`src/rtl/piano_pkg.sv`:
```
// Shared definitions for the piano voice scheduler.
//   KEY_W             : width of a key index carried per voice
//   RANK_W            : width of a voice age rank (up to 4 voices)
//   DB_CYCLES_DEFAULT : default consecutive-sample count for key debounce
//   voice_state_e     : per-voice FSM state
//   voice_t           : per-voice state, note and age rank
package piano_pkg;

  localparam int KEY_W             = 3;
  localparam int RANK_W            = 2;
  localparam int DB_CYCLES_DEFAULT = 4;

  typedef enum logic [1:0] {
    V_IDLE   = 2'd0,
    V_ACTIVE = 2'd1,
    V_GAP    = 2'd2
  } voice_state_e;

  typedef struct packed {
    voice_state_e        state;
    logic [KEY_W-1:0]    note;
    logic [RANK_W-1:0]   rank;  // 0 = youngest, NUM_VOICES-1 = oldest
  } voice_t;

endpackage

```
`src/rtl/key_debounce.sv`:
```
// Two-flop synchronizer followed by a consecutive-sample debouncer for one key.
//   clk      : system clock
//   rst      : synchronous active-high reset
//   i_sw     : raw asynchronous switch
//   o_key_db : debounced key level; toggles once DB_CYCLES consecutive
//              synchronized samples disagree with it
module key_debounce
  import piano_pkg::*;
#(
  parameter int DB_CYCLES = DB_CYCLES_DEFAULT
) (
  input  logic clk,
  input  logic rst,
  input  logic i_sw,
  output logic o_key_db
);

  localparam int CNT_W = (DB_CYCLES > 1) ? $clog2(DB_CYCLES) : 1;

  logic             r_sync1;
  logic             r_sync2;
  logic             r_db;
  logic [CNT_W-1:0] r_cnt;

  // NOTE: sequential state uses non-blocking assignments so every flop samples
  // the values from before the edge; blocking here would collapse the
  // synchronizer chain into a single flop.
  always_ff @(posedge clk) begin
    if (rst) begin
      r_sync1 <= 1'b0;
      r_sync2 <= 1'b0;
      r_db    <= 1'b0;
      r_cnt   <= '0;
    end else begin
      r_sync1 <= i_sw;
      r_sync2 <= r_sync1;
      if (r_sync2 == r_db) begin
        r_cnt <= '0;
      end else if (r_cnt == CNT_W'(DB_CYCLES - 1)) begin
        // This sample is the DB_CYCLES-th consecutive disagreement.
        r_db  <= ~r_db;
        r_cnt <= '0;
      end else begin
        r_cnt <= r_cnt + 1'b1;
      end
    end
  end

  assign o_key_db = r_db;

endmodule

```
`src/rtl/note_voice_sched.sv`:
```
// Polyphonic voice scheduler: debounces piano keys and assigns pressed keys
// to a small pool of voices, stealing the oldest sounding voice when full.
//   clk        : system clock
//   rst        : synchronous active-high reset
//   sw         : raw piano switches, bit k = key k
//   lfsr_en    : bit k high iff some voice is ACTIVE on key k
//   voice_en   : bit v high iff voice v is ACTIVE
//   voice_note : key index per voice (voice v at bits 3v+2:3v), 0 unless ACTIVE
//   steal      : one-cycle pulse while a stolen voice sits in its gap cycle
module note_voice_sched
  import piano_pkg::*;
#(
  parameter int NUM_KEYS   = 8,
  parameter int NUM_VOICES = 2,
  parameter int DB_CYCLES  = DB_CYCLES_DEFAULT
) (
  input  logic                        clk,
  input  logic                        rst,
  input  logic [NUM_KEYS-1:0]         sw,
  output logic [NUM_KEYS-1:0]         lfsr_en,
  output logic [NUM_VOICES-1:0]       voice_en,
  output logic [NUM_VOICES*KEY_W-1:0] voice_note,
  output logic                        steal
);

  logic [NUM_KEYS-1:0]   w_key_db;
  logic [NUM_KEYS-1:0]   r_key_prev;
  logic [NUM_KEYS-1:0]   r_pending;
  logic                  r_steal;
  voice_t                r_voice     [NUM_VOICES];

  logic [NUM_KEYS-1:0]   w_rise;
  logic [NUM_KEYS-1:0]   w_fall;
  logic [2**KEY_W-1:0]   w_fall_x;
  logic [NUM_KEYS-1:0]   w_pend;
  logic [NUM_KEYS-1:0]   w_pend_nxt;
  logic [NUM_KEYS-1:0]   w_sel;
  logic [KEY_W-1:0]      w_key;
  logic                  w_found;
  voice_t                w_post      [NUM_VOICES];
  voice_t                w_voice_nxt [NUM_VOICES];
  logic                  w_have_idle;
  logic [RANK_W-1:0]     w_idle_v;
  logic [RANK_W-1:0]     w_idle_rank;
  logic                  w_have_old;
  logic [RANK_W-1:0]     w_old_v;
  logic [RANK_W-1:0]     w_old_rank;
  logic                  w_do;
  logic [RANK_W-1:0]     w_tgt;
  logic [RANK_W-1:0]     w_tgt_rank;
  logic                  w_steal;

  for (genvar k = 0; k < NUM_KEYS; k++) begin : g_key
    key_debounce #(.DB_CYCLES(DB_CYCLES)) u_db (
      .clk      (clk),
      .rst      (rst),
      .i_sw     (sw[k]),
      .o_key_db (w_key_db[k])
    );
  end

  // Next-state logic: release, then allocate, then advance gap voices.
  // NOTE: every signal written here gets a default before any branch, so no
  // path leaves it unassigned and no latch is inferred.
  always_comb begin
    w_rise   = w_key_db & ~r_key_prev;
    w_fall   = ~w_key_db & r_key_prev;
    w_fall_x = '0;
    w_fall_x[NUM_KEYS-1:0] = w_fall;
    // A rise is serviceable in the same cycle it is seen; a fall drops it.
    w_pend   = (r_pending | w_rise) & ~w_fall;

    // Lowest-indexed pending key.
    w_found = 1'b0;
    w_key   = '0;
    w_sel   = '0;
    for (int k = NUM_KEYS - 1; k >= 0; k--) begin
      if (w_pend[k]) begin
        w_found  = 1'b1;
        w_key    = KEY_W'(k);
        w_sel    = '0;
        w_sel[k] = 1'b1;
      end
    end

    // Releases first so a freed voice is eligible this cycle; a gap voice
    // whose new key is already gone is released too.
    for (int v = 0; v < NUM_VOICES; v++) begin
      w_post[v] = r_voice[v];
      if (r_voice[v].state != V_IDLE && w_fall_x[r_voice[v].note]) begin
        w_post[v].state = V_IDLE;
      end
    end

    w_have_idle = 1'b0;
    w_idle_v    = '0;
    w_idle_rank = '0;
    for (int v = NUM_VOICES - 1; v >= 0; v--) begin
      if (w_post[v].state == V_IDLE) begin
        w_have_idle = 1'b1;
        w_idle_v    = RANK_W'(v);
        w_idle_rank = w_post[v].rank;
      end
    end

    // Oldest ACTIVE voice; gap voices are never candidates.
    w_have_old = 1'b0;
    w_old_v    = '0;
    w_old_rank = '0;
    for (int v = 0; v < NUM_VOICES; v++) begin
      if (w_post[v].state == V_ACTIVE && (!w_have_old || w_post[v].rank > w_old_rank)) begin
        w_have_old = 1'b1;
        w_old_v    = RANK_W'(v);
        w_old_rank = w_post[v].rank;
      end
    end

    w_do       = 1'b0;
    w_steal    = 1'b0;
    w_tgt      = '0;
    w_tgt_rank = '0;
    if (w_found && w_have_idle) begin
      w_do       = 1'b1;
      w_tgt      = w_idle_v;
      w_tgt_rank = w_idle_rank;
    end else if (w_found && w_have_old) begin
      w_do       = 1'b1;
      w_steal    = 1'b1;
      w_tgt      = w_old_v;
      w_tgt_rank = w_old_rank;
    end

    // Unserviced pending bits are held, not dropped.
    w_pend_nxt = w_do ? (w_pend & ~w_sel) : w_pend;

    for (int v = 0; v < NUM_VOICES; v++) begin
      w_voice_nxt[v] = w_post[v];
      if (w_post[v].state == V_GAP) begin
        w_voice_nxt[v].state = V_ACTIVE;
      end
      if (w_do) begin
        if (RANK_W'(v) == w_tgt) begin
          w_voice_nxt[v].state = w_steal ? V_GAP : V_ACTIVE;
          w_voice_nxt[v].note  = w_key;
          w_voice_nxt[v].rank  = '0;
        end else if (w_post[v].rank < w_tgt_rank) begin
          // Only voices younger than the target age, keeping a permutation.
          w_voice_nxt[v].rank = w_post[v].rank + 1'b1;
        end
      end
    end
  end

  always_ff @(posedge clk) begin
    if (rst) begin
      r_key_prev <= '0;
      r_pending  <= '0;
      r_steal    <= 1'b0;
      // NOTE: the voice table is a handful of flops, not a RAM, so it is reset
      // element by element; ranks restart as the identity permutation.
      for (int v = 0; v < NUM_VOICES; v++) begin
        r_voice[v].state <= V_IDLE;
        r_voice[v].note  <= '0;
        r_voice[v].rank  <= RANK_W'(v);
      end
    end else begin
      r_key_prev <= w_key_db;
      r_pending  <= w_pend_nxt;
      r_steal    <= w_steal;
      for (int v = 0; v < NUM_VOICES; v++) begin
        r_voice[v] <= w_voice_nxt[v];
      end
    end
  end

  // Outputs are decoded straight from registered voice state.
  always_comb begin
    lfsr_en    = '0;
    voice_en   = '0;
    voice_note = '0;
    for (int v = 0; v < NUM_VOICES; v++) begin
      if (r_voice[v].state == V_ACTIVE) begin
        voice_en[v]                    = 1'b1;
        voice_note[v*KEY_W +: KEY_W]   = r_voice[v].note;
        for (int k = 0; k < NUM_KEYS; k++) begin
          if (r_voice[v].note == KEY_W'(k)) lfsr_en[k] = 1'b1;
        end
      end
    end
  end

  assign steal = r_steal;

endmodule

```
`config.mk`:
```
export PLATFORM = asap7
export DESIGN_NAME = note_voice_sched
export DESIGN_NICKNAME = d
export VERILOG_FILES = /design/src/rtl/piano_pkg.sv /design/src/rtl/key_debounce.sv /design/src/rtl/note_voice_sched.sv
export SDC_FILE = /design/constraint.sdc
export NUM_CORES = 1
export LEC_CHECK = 0
export ABC_CLOCK_PERIOD_IN_PS = 650
export BUFFER_PORTS_ARGS = -buffer_cell BUFx2_ASAP7_75t_R
export CORE_MARGIN = 1
export CORE_UTILIZATION = 40
export CORNER = TC
export DETAILED_ROUTE_END_ITERATION = 8
export PLACE_DENSITY = 0.66
export REMOVE_ABC_BUFFERS = 1
export SLEW_MARGIN = 20
export SYNTH_ARGS = -nofsm -noshare
export SYNTH_HDL_FRONTEND = slang
export SYNTH_HIERARCHICAL = 1
export SYNTH_MINIMUM_KEEP_SIZE = 0
export SYNTH_SLANG_ARGS = --single-unit
```
`constraint.sdc`:
```
# times in ps, capacitances in fF
create_clock -name clk -period 650 [get_ports clk]
set_clock_uncertainty 10 [all_clocks]
set_input_delay 65 -clock clk [delete_from_list [all_inputs] [get_ports clk]]
set_output_delay 65 -clock clk [all_outputs]
set_load 1 [all_outputs]
```
Word level (Yosys, flattened, before mapping). Memory sizes are Yosys's and may differ from the RTL's. Index checks and enable logic that the tools add are counted.

Flip-flop bits (word level): 57. Bits in writable memories: 14. Output and inout bits: 17. Logic and storage cells: 232. Memories: 1.

Memories: r_voice (words 2, bits a word 7, read ports 2, clocked after Yosys merged registers in 0, write ports 2, line note_voice_sched.sv:30) `voice_t r_voice [NUM_VOICES];`.

$add $sub $neg: 10. Magnitude comparators: 5. Eq/ne operators: 37. Mux-type cells: 87. Bitwise operators: 27. Reduce and logical (&&, ||, !) cells: 30.

Operators with widths (number): $mux W8 (11); $mux W1 (40); $mux W2 (18); $and A8 B8 Y8 (4); $not A8 Y8 (4); $mux W3 (10); $mux W7 (4); $eq A3 B3 Y1 const B (8); $reduce_or A3 Y1 (8); $add A2 B1 Y2 const B (10); $eq A2 B2 Y1 const B (10); $not A1 Y1 (16); $reduce_and A2 Y1 (8); $eq A3 B2 Y1 const B (4); $mux W5 (2); $eq A1 B1 Y1 (8); $eq A2 B1 Y1 const B (4); $lt A3 B4 Y1 const B (2); $or A8 B8 Y8 (1); $bmux W1 S3 (2); $eq A3 B1 Y1 const B (2); $logic_not A2 Y1 (3); $logic_not A3 Y1 (2); $logic_and A1 B1 Y1 (5); other kinds (7) (10).

Depth between registers and ports, before layout. Gate-level depths: netlist of the first run.

Depth after elaboration: 20. Gate-level depth with buffers: 10. Mapped depth without buffers: 9.

Modules after synthesis. The synthesis of the first run kept the hierarchy.

By module, submodules not included: note_voice_sched (instances 1, cells each 253, area each 30.837 µm²); key_debounce (instances 8, cells each 16, area each 2.639 µm²).

Worst setup path before layout of the first run. OpenSTA, ideal clock, no wires.

Path kind: reg2reg. From: register g_key[0].u_db.r_db. To: memory r_voice[0][3] (netlist bit). Library setup time: 20.2 ps. Data arrival time: 376.2 ps. Required time: 619.8 ps. Slack: 243.5 ps. Cell stages (with the launch flop): 11. Path buffers: 1. Clock period less this slack: 406.5 ps. Path through: DFFHQNx1 -> INVx1 -> OR2x2 -> AO221x2 -> OR3x1 -> OR4x1 -> BUFx6f -> OA211x2 -> OA21x2 -> NOR2x1 -> OA211x2.

RTL lines: start: declaration (line key_debounce.sv:22) `logic r_db;`; start signal: assignment (line key_debounce.sv:41) `r_db <= ~r_db;`; end: declaration (line note_voice_sched.sv:30).

==> results of run 1 <==
==> cell type report <==
class | instances | area [um^2]
Sequential cell | 71 | 20.7
Clock inverter | 3 | 0.248
Inverter | 48 | 2.10
Multi-Input combinational cell | 253 | 28.4
Tap cell | 82 | 2.39
Timing Repair Buffer | 26 | 1.90
Clock buffer | 13 | 1.65
Fill cell | 625 | 68.1
==> power by group <==
group	internal (mW)	switching, mW	total, mW
clock network	0.0490	0.0462	0.0952
logic	0.00335	0.00400	0.00739
registers	0.130	0.00172	0.132
total	0.183	0.0519	0.234
==> how the worst min path moves through the flow <==
| stage | from | to | slack [ps] | cells after the start |
|---|---|---|---|---|
| 2_1_floorplan | g_key[0].u_db/r_sync1$_SDFF_PP0_ | g_key[0].u_db/r_sync2$_SDFF_PP0_ | 38 | 1 |
| 3_3_place_gp | g_key[4].u_db/r_sync1$_SDFF_PP0_ | g_key[4].u_db/r_sync2$_SDFF_PP0_ | 39 | 1 |
| 3_5_place_dp | g_key[5].u_db/r_sync1$_SDFF_PP0_ | g_key[5].u_db/r_sync2$_SDFF_PP0_ | 39 | 1 |
| 4_1_cts | sw[3] | g_key[3].u_db/r_sync1$_SDFF_PP0_ | 5 | 2 |
| 5_1_grt | sw[2] | g_key[2].u_db/r_sync1$_SDFF_PP0_ | 3 | 2 |
| 6_report | sw[6] | g_key[6].u_db/r_sync1$_SDFF_PP0_ | 8 | 2 |
==> Yosys cell counts, drive strengths merged <==
cell type | number | area, um^2
DFFHQN | 71 | 20.7
INV | 48 | 2.10
AND2 | 34 | 2.97
AND3 | 32 | 3.03
NOR2 | 32 | 2.80
OA21 | 17 | 1.74
XOR2 | 16 | 2.80
AO32 | 15 | 1.75
OR3 | 12 | 1.05
AOI211 | 11 | 1.92
OA211 | 11 | 1.28
MAJ | 10 | 1.34
AO21 | 9 | 0.787
BUF | 9 | 0.729
OR2 | 8 | 0.729
OR4 | 7 | 0.714
NAND2 | 6 | 0.525
AND4 | 5 | 0.510
AND5 | 4 | 0.467
AO22 | 3 | 0.394
AOI22 | 3 | 0.437
NOR3 | 3 | 0.481
OA31 | 3 | 0.656
AO221 | 2 | 0.306
AO31 | 2 | 0.467
AOI221 | 2 | 0.408
OR5 | 2 | 0.233
AO211 | 1 | 0.233
AOI21 | 1 | 0.117
OAI21 | 1 | 0.117
OAI22 | 1 | 0.146
==> logic make-up after synthesis <==
logic type | after synthesis | share of synthesized area
fa+ha+maj | 10 | 0.0258
xor+xnor | 16 | 0.0539
compound gates | 82 | 0.207
buf+inv | 57 | 0.0544
simple gates | 145 | 0.260
flops | 71 | 0.399
==> flip-flops by register name, summed over array words and instances (netlist names) <==
signal               cells
g_key.u_db/r_cnt        16
r_voice                 14
g_key.u_db/o_key_db      8
g_key.u_db/r_sync1       8
g_key.u_db/r_sync2       8
r_key_prev               8
r_pending                8
steal                    1
==> layer usage <==
metal  up-vias  GRT usage  share of wire
M7           -          0              0
M6           0          0              0
M5           0     0.0205          0.022
M4          15     0.0245          0.090
M3         199      0.119           0.46
M2        1735      0.149           0.42
M1        1372          -              -
==> out/results.ini, run 1 <==
[worst_setup_path]
cp_top_family=simple AND/OR/NAND/NOR gates
worstSetupStartpointType=flip-flop
worstReg2RegStart=g_key[1].u_db/o_key_db$_SDFFE_PP0P_
r2r_cells=9
critPathKind=flip-flop to flip-flop
cp_slowest_cell=DFFHQNx1
crit_path_max_incr_delay_ps=65
worstPathArrival_ps=499
cp.required_ps=697
path_cells=INVx1 > OR2x2 > AO221x2 > OR3x1 > OR4x1 > OA211x2 > OA21x2 > OR3x1 > OA211x2
timing.rr.end=r_voice[0][3]$_SDFFE_PP0P_
endpoint_kind=flip-flop
critical_path_depth=9
rrSetupSlack_ps=198
critical_path_peak_fanout=9
crit_buf_inv=1
worstSetupStartpoint=g_key[1].u_db/o_key_db$_SDFFE_PP0P_
endpoint=r_voice[0][3]$_SDFFE_PP0P_

[routing]
route.m4.wl_um=79
drtPass1Iterations=4
antenna_left=0
routed_wl_um=873
drt-initial-drc-count=93
via_per_inst=6.70
wl_m2_um=368
num_vias=3321
wl_per_cell_um=1.76
drc=0
m3WireLength_um=405

[timing]
fin_tns_setup_ps=0
rsz0062_at_grt=false
drv_slew=0
max_slew.worst_pin.slew_ps=178
hold_viol=0
setup_slack_ps=198
post-route-period-util=0.695
hold_slack_ps=8.08
setup_violations=0
min_period_ps=452
slew_headroom=0.442
fmax_mhz=2210

[run]
maxCapViolations=0

[placement]
placed_cells=480
numPortBuffers=26
place_congestion=0.570
placed_area_um2=55.5
place_ws_ps=203
dp_hpwl_um=667

[outcome]
status=finished clean

[clock_network]
postCtsSetupRepairBufs=0
cts_buffers=9
clk_latency_ps=64
cts-root-buf=BUFx4
post_cts_resized=0
cts_tree=done
clockBufferDepth=2
ctsHoldBuffers=0
cts.htree.levels=3
clk_pin_slew_worst_paths_ps=23
clock-sinks=71

[finish]
final_cell_mix=DFFHQNx1 (71), INVx1 (48), AND2x2 (34)
layout.nets=419
stdcell_area_um2=57.4
drive_gt1_frac=0.350
final_cells=496
syn2layout_area_growth_pct=10.5
n_antenna_cell=0
mostFrequentLayoutCell=DFFHQNx1
postLayoutCoreUtil=0.457

[power_and_ir_drop]
powerDensity_mw_per_mm2=4090
p_leak_nw=54.9
p_total_mw=0.234
ir_worst_vdd_v=0.00171

[die]
io_pins=27
fp.dieW_um=13.4
die-height_um=13.4
start_util=0.414
die_area_um2=179
rows=41
core_um2=126

[global_routing]
grt_pass1_vias=3187
grt_first_pass_wirelength_um=1460
grt_remaining_overflow=0
grt_usage=0.0638
grt_max_degree=31

[min_path]
worstHoldPathType=input port to flip-flop

[yosys]
seq_area_frac_synth=0.399
syn_avg_cell_area_um2=0.136
ys_seq_elements=71
postSynthCellCount=381
synth_warnings=40
synth.distinct_cells=36
syn_area_um2=51.9

Power figures use the tool's default switching activity.
==> run 2, diff against run 1 <==
ABC_AREA = 1   (was unset)
ABC_CLOCK_PERIOD_IN_PS = 450   (was 650)
PLACE_DENSITY = 0.65   (was 0.66)
clock period = 450 ps   (was 650 ps; I/O delays follow)
==> out/results.ini, run 2 <==
[clock_network]
cts_tree=done  ; unchanged
cts.htree.levels=3  ; unchanged
cts_buffers=9  ; unchanged
clock-sinks=71  ; unchanged
cts-root-buf=BUFx4  ; unchanged
clk_latency_ps=65  ; was 64 ps
postCtsSetupRepairBufs=0  ; unchanged
clk_pin_slew_worst_paths_ps=26  ; was 23 ps
clockBufferDepth=2  ; unchanged

[yosys]
synth_area_leaders=DFFHQNx1 (35%), OAI21x1 (7.1%), NOR2x2 (5.4%), NOR2x1 (5.2%), NOR3x1 (5.2%)  ; was DFFHQNx1 (40%), AND2x2 (5.7%), NOR2x1 (5.4%), XOR2x1 (5.4%), INVx1 (4.0%)
ys_seq_elements=71  ; unchanged
synth.top_cell.area_share=0.350  ; was 0.399
seq_area_frac_synth=0.350  ; was 0.399
syn_avg_cell_area_um2=0.133  ; was 0.136 um^2
postSynthCellCount=444  ; was 381
yosysMostFrequentCell=DFFHQNx1  ; unchanged
synth-async-reset-ratio=0  ; unchanged
ys.flop_type=DFFHQNx1  ; unchanged
synth_warnings=40  ; unchanged
synth_top_area_cell=DFFHQNx1  ; unchanged
synth_commonest_cells=DFFHQNx1 (71), INVx1 (57), OAI21x1 (36), NOR2x1 (35), AND2x2 (33)  ; was DFFHQNx1 (71), INVx1 (48), AND2x2 (34), NOR2x1 (32), OA21x2 (17)
synth.distinct_cells=35  ; was 36
syn_area_um2=59.1  ; was 51.9 um^2

[routing]
drt-initial-drc-count=66  ; was 93
drc=0  ; unchanged
m3WireLength_um=448  ; was 405 um
wl_per_cell_um=1.57  ; was 1.76 um
num_vias=3484  ; was 3321
wl_m2_um=378  ; was 368 um
antenna_left=0  ; unchanged
via_per_inst=6.02  ; was 6.70
route.m4.wl_um=54  ; was 79 um
routed_wl_um=910  ; was 873 um
drtPass1Iterations=4  ; unchanged

[outcome]
status=finished clean  ; unchanged

[timing]
post-route-period-util=0.954  ; was 0.695
max_slew.worst_pin.slew_ps=170  ; was 178 ps
drv_slew=0  ; unchanged
slew_headroom=0.469  ; was 0.442
setup_violations=0  ; unchanged
hold_slack_ps=4.84  ; was 8.08 ps
fmax_mhz=2330  ; was 2210 MHz
min_period_ps=429  ; was 452 ps
rsz0062_at_grt=false  ; unchanged
setup_slack_ps=20.8  ; was 198 ps
fin_tns_setup_ps=0  ; unchanged
hold_viol=0  ; unchanged

[worst_setup_path]
cp_slowest_cell=DFFHQNx1  ; unchanged
crit_buf_inv=2  ; was 1
worstSetupStartpointType=flip-flop  ; unchanged
crit_path_max_incr_delay_ps=97  ; was 65 ps
critical_path_peak_fanout=10  ; was 9
path_cells=AND2x4 > NAND2x1 > NAND2x2 > NOR3x2 > OAI21x1 > INVx3 > NAND2x2 > NOR2x2 > INVx4 > OA21x2 > AOI21x1 > OAI21x1 > NAND3x1 > AOI21x1  ; was INVx1 > OR2x2 > AO221x2 > OR3x1 > OR4x1 > OA211x2 > OA21x2 > OR3x1 > OA211x2
worstPathArrival_ps=472  ; was 499 ps
cp_top_family=simple AND/OR/NAND/NOR gates  ; unchanged
critPathKind=flip-flop to flip-flop  ; unchanged
endpoint_kind=flip-flop  ; unchanged
cp.required_ps=493  ; was 697 ps

[finish]
drive_gt1_frac=0.365  ; was 0.350
largest_reg_flops=16  ; unchanged
reg.largest.list=g_key.u_db/r_cnt (16), r_voice (14)  ; unchanged
syn2layout_area_growth_pct=11.6  ; was 10.5%
regMostFlops=g_key.u_db/r_cnt  ; unchanged
n_antenna_cell=0  ; unchanged
final_cells=579  ; was 496
final_cell_mix=DFFHQNx1 (71), INVx1 (57), BUFx2 (39)  ; was DFFHQNx1 (71), INVx1 (48), AND2x2 (34)
num-fill-cells=702  ; was 625
postLayoutCoreUtil=0.459  ; was 0.457
mostFrequentLayoutCell=DFFHQNx1  ; unchanged
layout.nets=496  ; was 419
stdcell_area_um2=66.0  ; was 57.4 um^2

[die]
die_area_um2=200  ; was 179 um^2
die-height_um=14.2  ; was 13.4 um
io_pins=27  ; unchanged
start_util=0.411  ; was 0.414
core_um2=144  ; was 126 um^2
rows=44  ; was 41
fp.dieW_um=14.2  ; was 13.4 um

[power_and_ir_drop]
p_total_mw=0.359  ; was 0.234 mW
p_leak_nw=63.1  ; was 54.9 nW
powerDensity_mw_per_mm2=5450  ; was 4090 mW/mm^2
ir_worst_vdd_v=0.00179  ; was 0.00171 V

[placement]
placed_cells=550  ; was 480
numPortBuffers=26  ; unchanged
placed_area_um2=62.5  ; was 55.5 um^2
place_congestion=0.539  ; was 0.570
place_ws_ps=23.0  ; was 203 ps
dp_hpwl_um=712  ; was 667 um

[global_routing]
grt_remaining_overflow=0  ; unchanged
grt_usage=0.0610  ; was 0.0638
grt_max_degree=26  ; was 31
grt_pass1_vias=3413  ; was 3187
grt_first_pass_wirelength_um=1530  ; was 1460 um

[run]
maxCapViolations=0  ; unchanged

[min_path]
worstHoldPathType=input port to flip-flop  ; unchanged

-- run 2: worst reg2reg max path, stage delays in order (launching register included) --
cell and delay, ps:
DFFHQNx1 97, AND2x4 35, NAND2x1 12, NAND2x2 21, NOR3x2 20, OAI21x1 32, INVx3 16, NAND2x2 18
NOR2x2 29, INVx4 15, OA21x2 44, AOI21x1 22, OAI21x1 18, NAND3x1 16, AOI21x1 14
-- run 2: layout make-up --
| cell class | instances | area [um^2] | share of cell area |
|---|---|---|---|
| sequential | 71 | 20.7 | 0.314 |
| tap | 88 | 2.57 | 0.0389 |
| multi-input combinational | 283 | 33.1 | 0.501 |
| clock inverter | 5 | 0.933 | 0.0141 |
| clock buffer | 11 | 1.56 | 0.0236 |
| inverter | 81 | 4.23 | 0.0641 |
| timing repair buffer | 40 | 2.93 | 0.0444 |
-- run 2: final timing paths --
check | start | end | slack, ps | cells past startpoint
setup / recovery | r_voice[1][3]$_SDFFE_PP0P_ | r_voice[0][1]$_SDFFE_PP0P_ | 21 | 14
hold / removal | sw[4] | g_key[4].u_db/r_sync1$_SDFF_PP0_ | 5 | 3
setup reg to reg | r_voice[1][3]$_SDFFE_PP0P_ | r_voice[0][1]$_SDFFE_PP0P_ | 21 | 14
hold reg to reg | g_key[3].u_db/r_sync1$_SDFF_PP0_ | g_key[3].u_db/r_sync2$_SDFF_PP0_ | 39 | 1
-- run 2: kinds of logic after synthesis --
group	synth area share
compound gates	0.173
fa+ha+maj	0.0133
flops	0.350
xor+xnor	0.0264
simple gates	0.347
buf+inv	0.0905
-- run 2: power by group --
part	internal, mW	switching, mW	leakage [nW]
registers	0.188	0.00261	15.7
logic	0.00717	0.00981	44.7
clock network	0.0744	0.0775	2.74
total	0.269	0.0899	63.1
-- run 2: timing repair --
item | 4_1_cts | 5_1_grt
hold endpoints to repair | 8 | 5
resized for setup | 0 | 0
hold buffers | 8 | 5
-- run 2: layer usage --
metal,global-route usage,vias up,part of all wire
M5,0.0263,0,0.032
M7,0,-,0
M6,0,0,0
M4,0.0179,24,0.059
M1,-,1485,-
M2,0.131,1859,0.42
M3,0.122,116,0.49
==> run 3, diff against run 2 <==
PLACE_DENSITY = unset   (was 0.65)
==> out/results.ini, run 3 (synthesized netlist as in run 2, its figures left out) <==
[outcome]
status=finished clean  ; unchanged

[worst_setup_path]
cp_top_family=simple AND/OR/NAND/NOR gates  ; unchanged
worstPathArrival_ps=463  ; was 472 ps
cp_slowest_cell=DFFHQNx1  ; unchanged
crit_path_max_incr_delay_ps=65  ; was 97 ps
cp.required_ps=487  ; was 493 ps
critPathKind=flip-flop to flip-flop  ; unchanged
critical_path_peak_fanout=10  ; unchanged
path_cells=INVx2 > NOR2x1 > INVx1 > NOR2x1 > NOR2x2 > NAND3x2 > AOI21x1 > NAND2x2 > NOR2x2 > INVx4 > OA21x2 > AOI21x1 > OAI21x1 > NAND3x1 > AOI21x1  ; was AND2x4 > NAND2x1 > NAND2x2 > NOR3x2 > OAI21x1 > INVx3 > NAND2x2 > NOR2x2 > INVx4 > OA21x2 > AOI21x1 > OAI21x1 > NAND3x1 > AOI21x1
worstSetupStartpointType=flip-flop  ; unchanged
cpMostUsedCell=AOI21x1
endpoint_kind=flip-flop  ; unchanged
crit_buf_inv=3  ; was 2

[timing]
max_slew.worst_pin.slew_ps=168  ; was 170 ps
hold_viol=0  ; unchanged
fmax_mhz=2350  ; was 2330 MHz
post-route-period-util=0.946  ; was 0.954
hold_slack_ps=5.72  ; was 4.84 ps
fin_tns_setup_ps=0  ; unchanged
setup_violations=0  ; unchanged
drv_slew=0  ; unchanged
min_period_ps=426  ; was 429 ps
setup_slack_ps=24.2  ; was 20.8 ps
slew_headroom=0.474  ; was 0.469
rsz0062_at_grt=false  ; unchanged

[clock_network]
cts-root-buf=BUFx4  ; unchanged
postCtsSetupRepairBufs=0  ; unchanged
clockBufferDepth=2  ; unchanged
clock-sinks=71  ; unchanged
cts_buffers=9  ; unchanged
cts.htree.levels=3  ; unchanged
cts_tree=done  ; unchanged
clk_pin_slew_worst_paths_ps=24  ; was 26 ps
clk_latency_ps=63  ; was 65 ps

[finish]
stdcell_area_um2=65.3  ; was 66.0 um^2
num-fill-cells=736  ; was 702
largest_reg_flops=16  ; unchanged
layout.nets=493  ; was 496
final_cell_mix=DFFHQNx1 (69), INVx1 (57), OAI21x1 (36)  ; was DFFHQNx1 (71), INVx1 (57), BUFx2 (39)
n_antenna_cell=0  ; unchanged
layout.area.seq_um2=20.7  ; about the same
syn2layout_area_growth_pct=10.4  ; was 11.6%
drive_gt1_frac=0.365  ; about the same
regMostFlops=g_key.u_db/r_cnt  ; unchanged
reg.largest.list=g_key.u_db/r_cnt (16), r_voice (14)  ; unchanged
mostFrequentLayoutCell=DFFHQNx1  ; unchanged
multi_input_area_um2=33.1  ; unchanged

[power_and_ir_drop]
p_sw_frac=0.234  ; was 0.250
seq_power_share=0.548  ; was 0.530
combPwrFrac=0.047  ; about the same
netSwitchingPower_mw=0.0814  ; was 0.0899 mW
p_total_mw=0.348  ; was 0.359 mW
internal-power_mw=0.266  ; was 0.269 mW
powerDensity_mw_per_mm2=5330  ; was 5450 mW/mm^2
p_leak_nw=63.0  ; was 63.1 nW
clock_power_share=0.405  ; was 0.423
ir_worst_vdd_v=0.00162  ; was 0.00179 V

[routing]
routed_wl_um=912  ; was 910 um
route.m4.wl_um=57  ; was 54 um
wl_m2_um=398  ; was 378 um
drtPass1Iterations=4  ; unchanged
num_vias=3483  ; was 3484
via_per_inst=6.05  ; was 6.02
drc=0  ; unchanged
m3WireLength_um=428  ; was 448 um
wl_per_cell_um=1.58  ; was 1.57 um
drt-initial-drc-count=86  ; was 66
antenna_left=0  ; unchanged

[global_routing]
grt_pass1_vias=3309  ; was 3413
grt_usage=0.0610  ; about the same
grt_remaining_overflow=0  ; unchanged
grt_max_degree=26  ; unchanged
grt_first_pass_wirelength_um=1530  ; about the same

[placement]
numPortBuffers=26  ; unchanged
dp_hpwl_um=733  ; was 712 um
placed_area_um2=62.7  ; was 62.5 um^2
place_ws_ps=22.2  ; was 23.0 ps
place_congestion=0.536  ; was 0.539

[die]
fp.dieW_um=14.2  ; unchanged
die_area_um2=200  ; unchanged
start_util=0.411  ; unchanged
core_um2=144  ; unchanged
die-height_um=14.2  ; unchanged
rows=44  ; unchanged
io_pins=27  ; unchanged

[run]
maxCapViolations=0  ; unchanged

[min_path]
worstHoldPathType=input port to flip-flop  ; unchanged

[run 3: cell count changes in the layout (fill, tap and decap cells not counted), sizes merged]
| cell | previous run | this run |
|---|---|---|
| CKINVDC | 2 | 0 |
| BUF | 51 | 50 |
[run 3: power groups by stage]
| stage | Sequential (mW) | Combinational [mW] | Clock, mW |
|---|---|---|---|
| final | 0.191 | 0.0162 | 0.141 |
| after global routing | 0.191 | 0.0173 | 0.150 |
| after CTS | 0.191 | 0.0165 | 0.143 |
| after detailed placement | 0.198 | 0.0153 | 0 |
| after global placement | 0.198 | 0.0152 | 0 |
| after floorplan | 0.198 | 0.0105 | 0 |
[run 3: final cells by class]
class | count | share of cell area
Timing Repair Buffer | 37 | 0.0420
Multi-Input combinational cell | 283 | 0.507
Clock inverter | 3 | 0.00402
Inverter | 81 | 0.0648
Clock buffer | 13 | 0.0255
Sequential cell | 71 | 0.318
Tap cell | 88 | 0.0393
[run 3: worst paths after layout]
path / startpoint / end / depth (start not counted) / slack, ps
setup / recovery: g_key[6].u_db/o_key_db$_SDFFE_PP0P_ / r_voice[0][0]$_SDFFE_PP0P_ / 15 / 24
hold / removal: sw[0] / g_key[0].u_db/r_sync1$_SDFF_PP0_ / 3 / 6
setup reg to reg: g_key[6].u_db/o_key_db$_SDFFE_PP0P_ / r_voice[0][0]$_SDFFE_PP0P_ / 15 / 24
hold reg to reg: g_key[2].u_db/r_sync1$_SDFF_PP0_ / g_key[2].u_db/r_sync2$_SDFF_PP0_ / 1 / 39
[run 3: routing by layer]
metal  part of all wire  up-vias  track usage
M1                    -     1480            -
M2                 0.44     1862        0.144
M3                 0.47      117        0.113
M4                0.063       20       0.0205
M5                0.029        2       0.0214
M6                    0        2            0
M7                    0        -            0
[run 3: what timing repair did]
item / CTS / global route
hold buffers: 8 / 0
resized for setup: 0 / 2
endpoints found under the hold margin: 8 / 0
endpoints found under the setup margin: 0 / 1
[run 3: worst min-delay path, delay by kind of cell]
kind	cells	cell delay [ps]
buffers and inverters	2	31
AND/OR/NAND/NOR	1	18
[run 3: per-stage QoR]
stage               cells  utilization
floorplan             435            -
global placement      552        0.436
detailed placement    552        0.436
CTS                   576        0.454
global route          576        0.454
finish                576        0.454
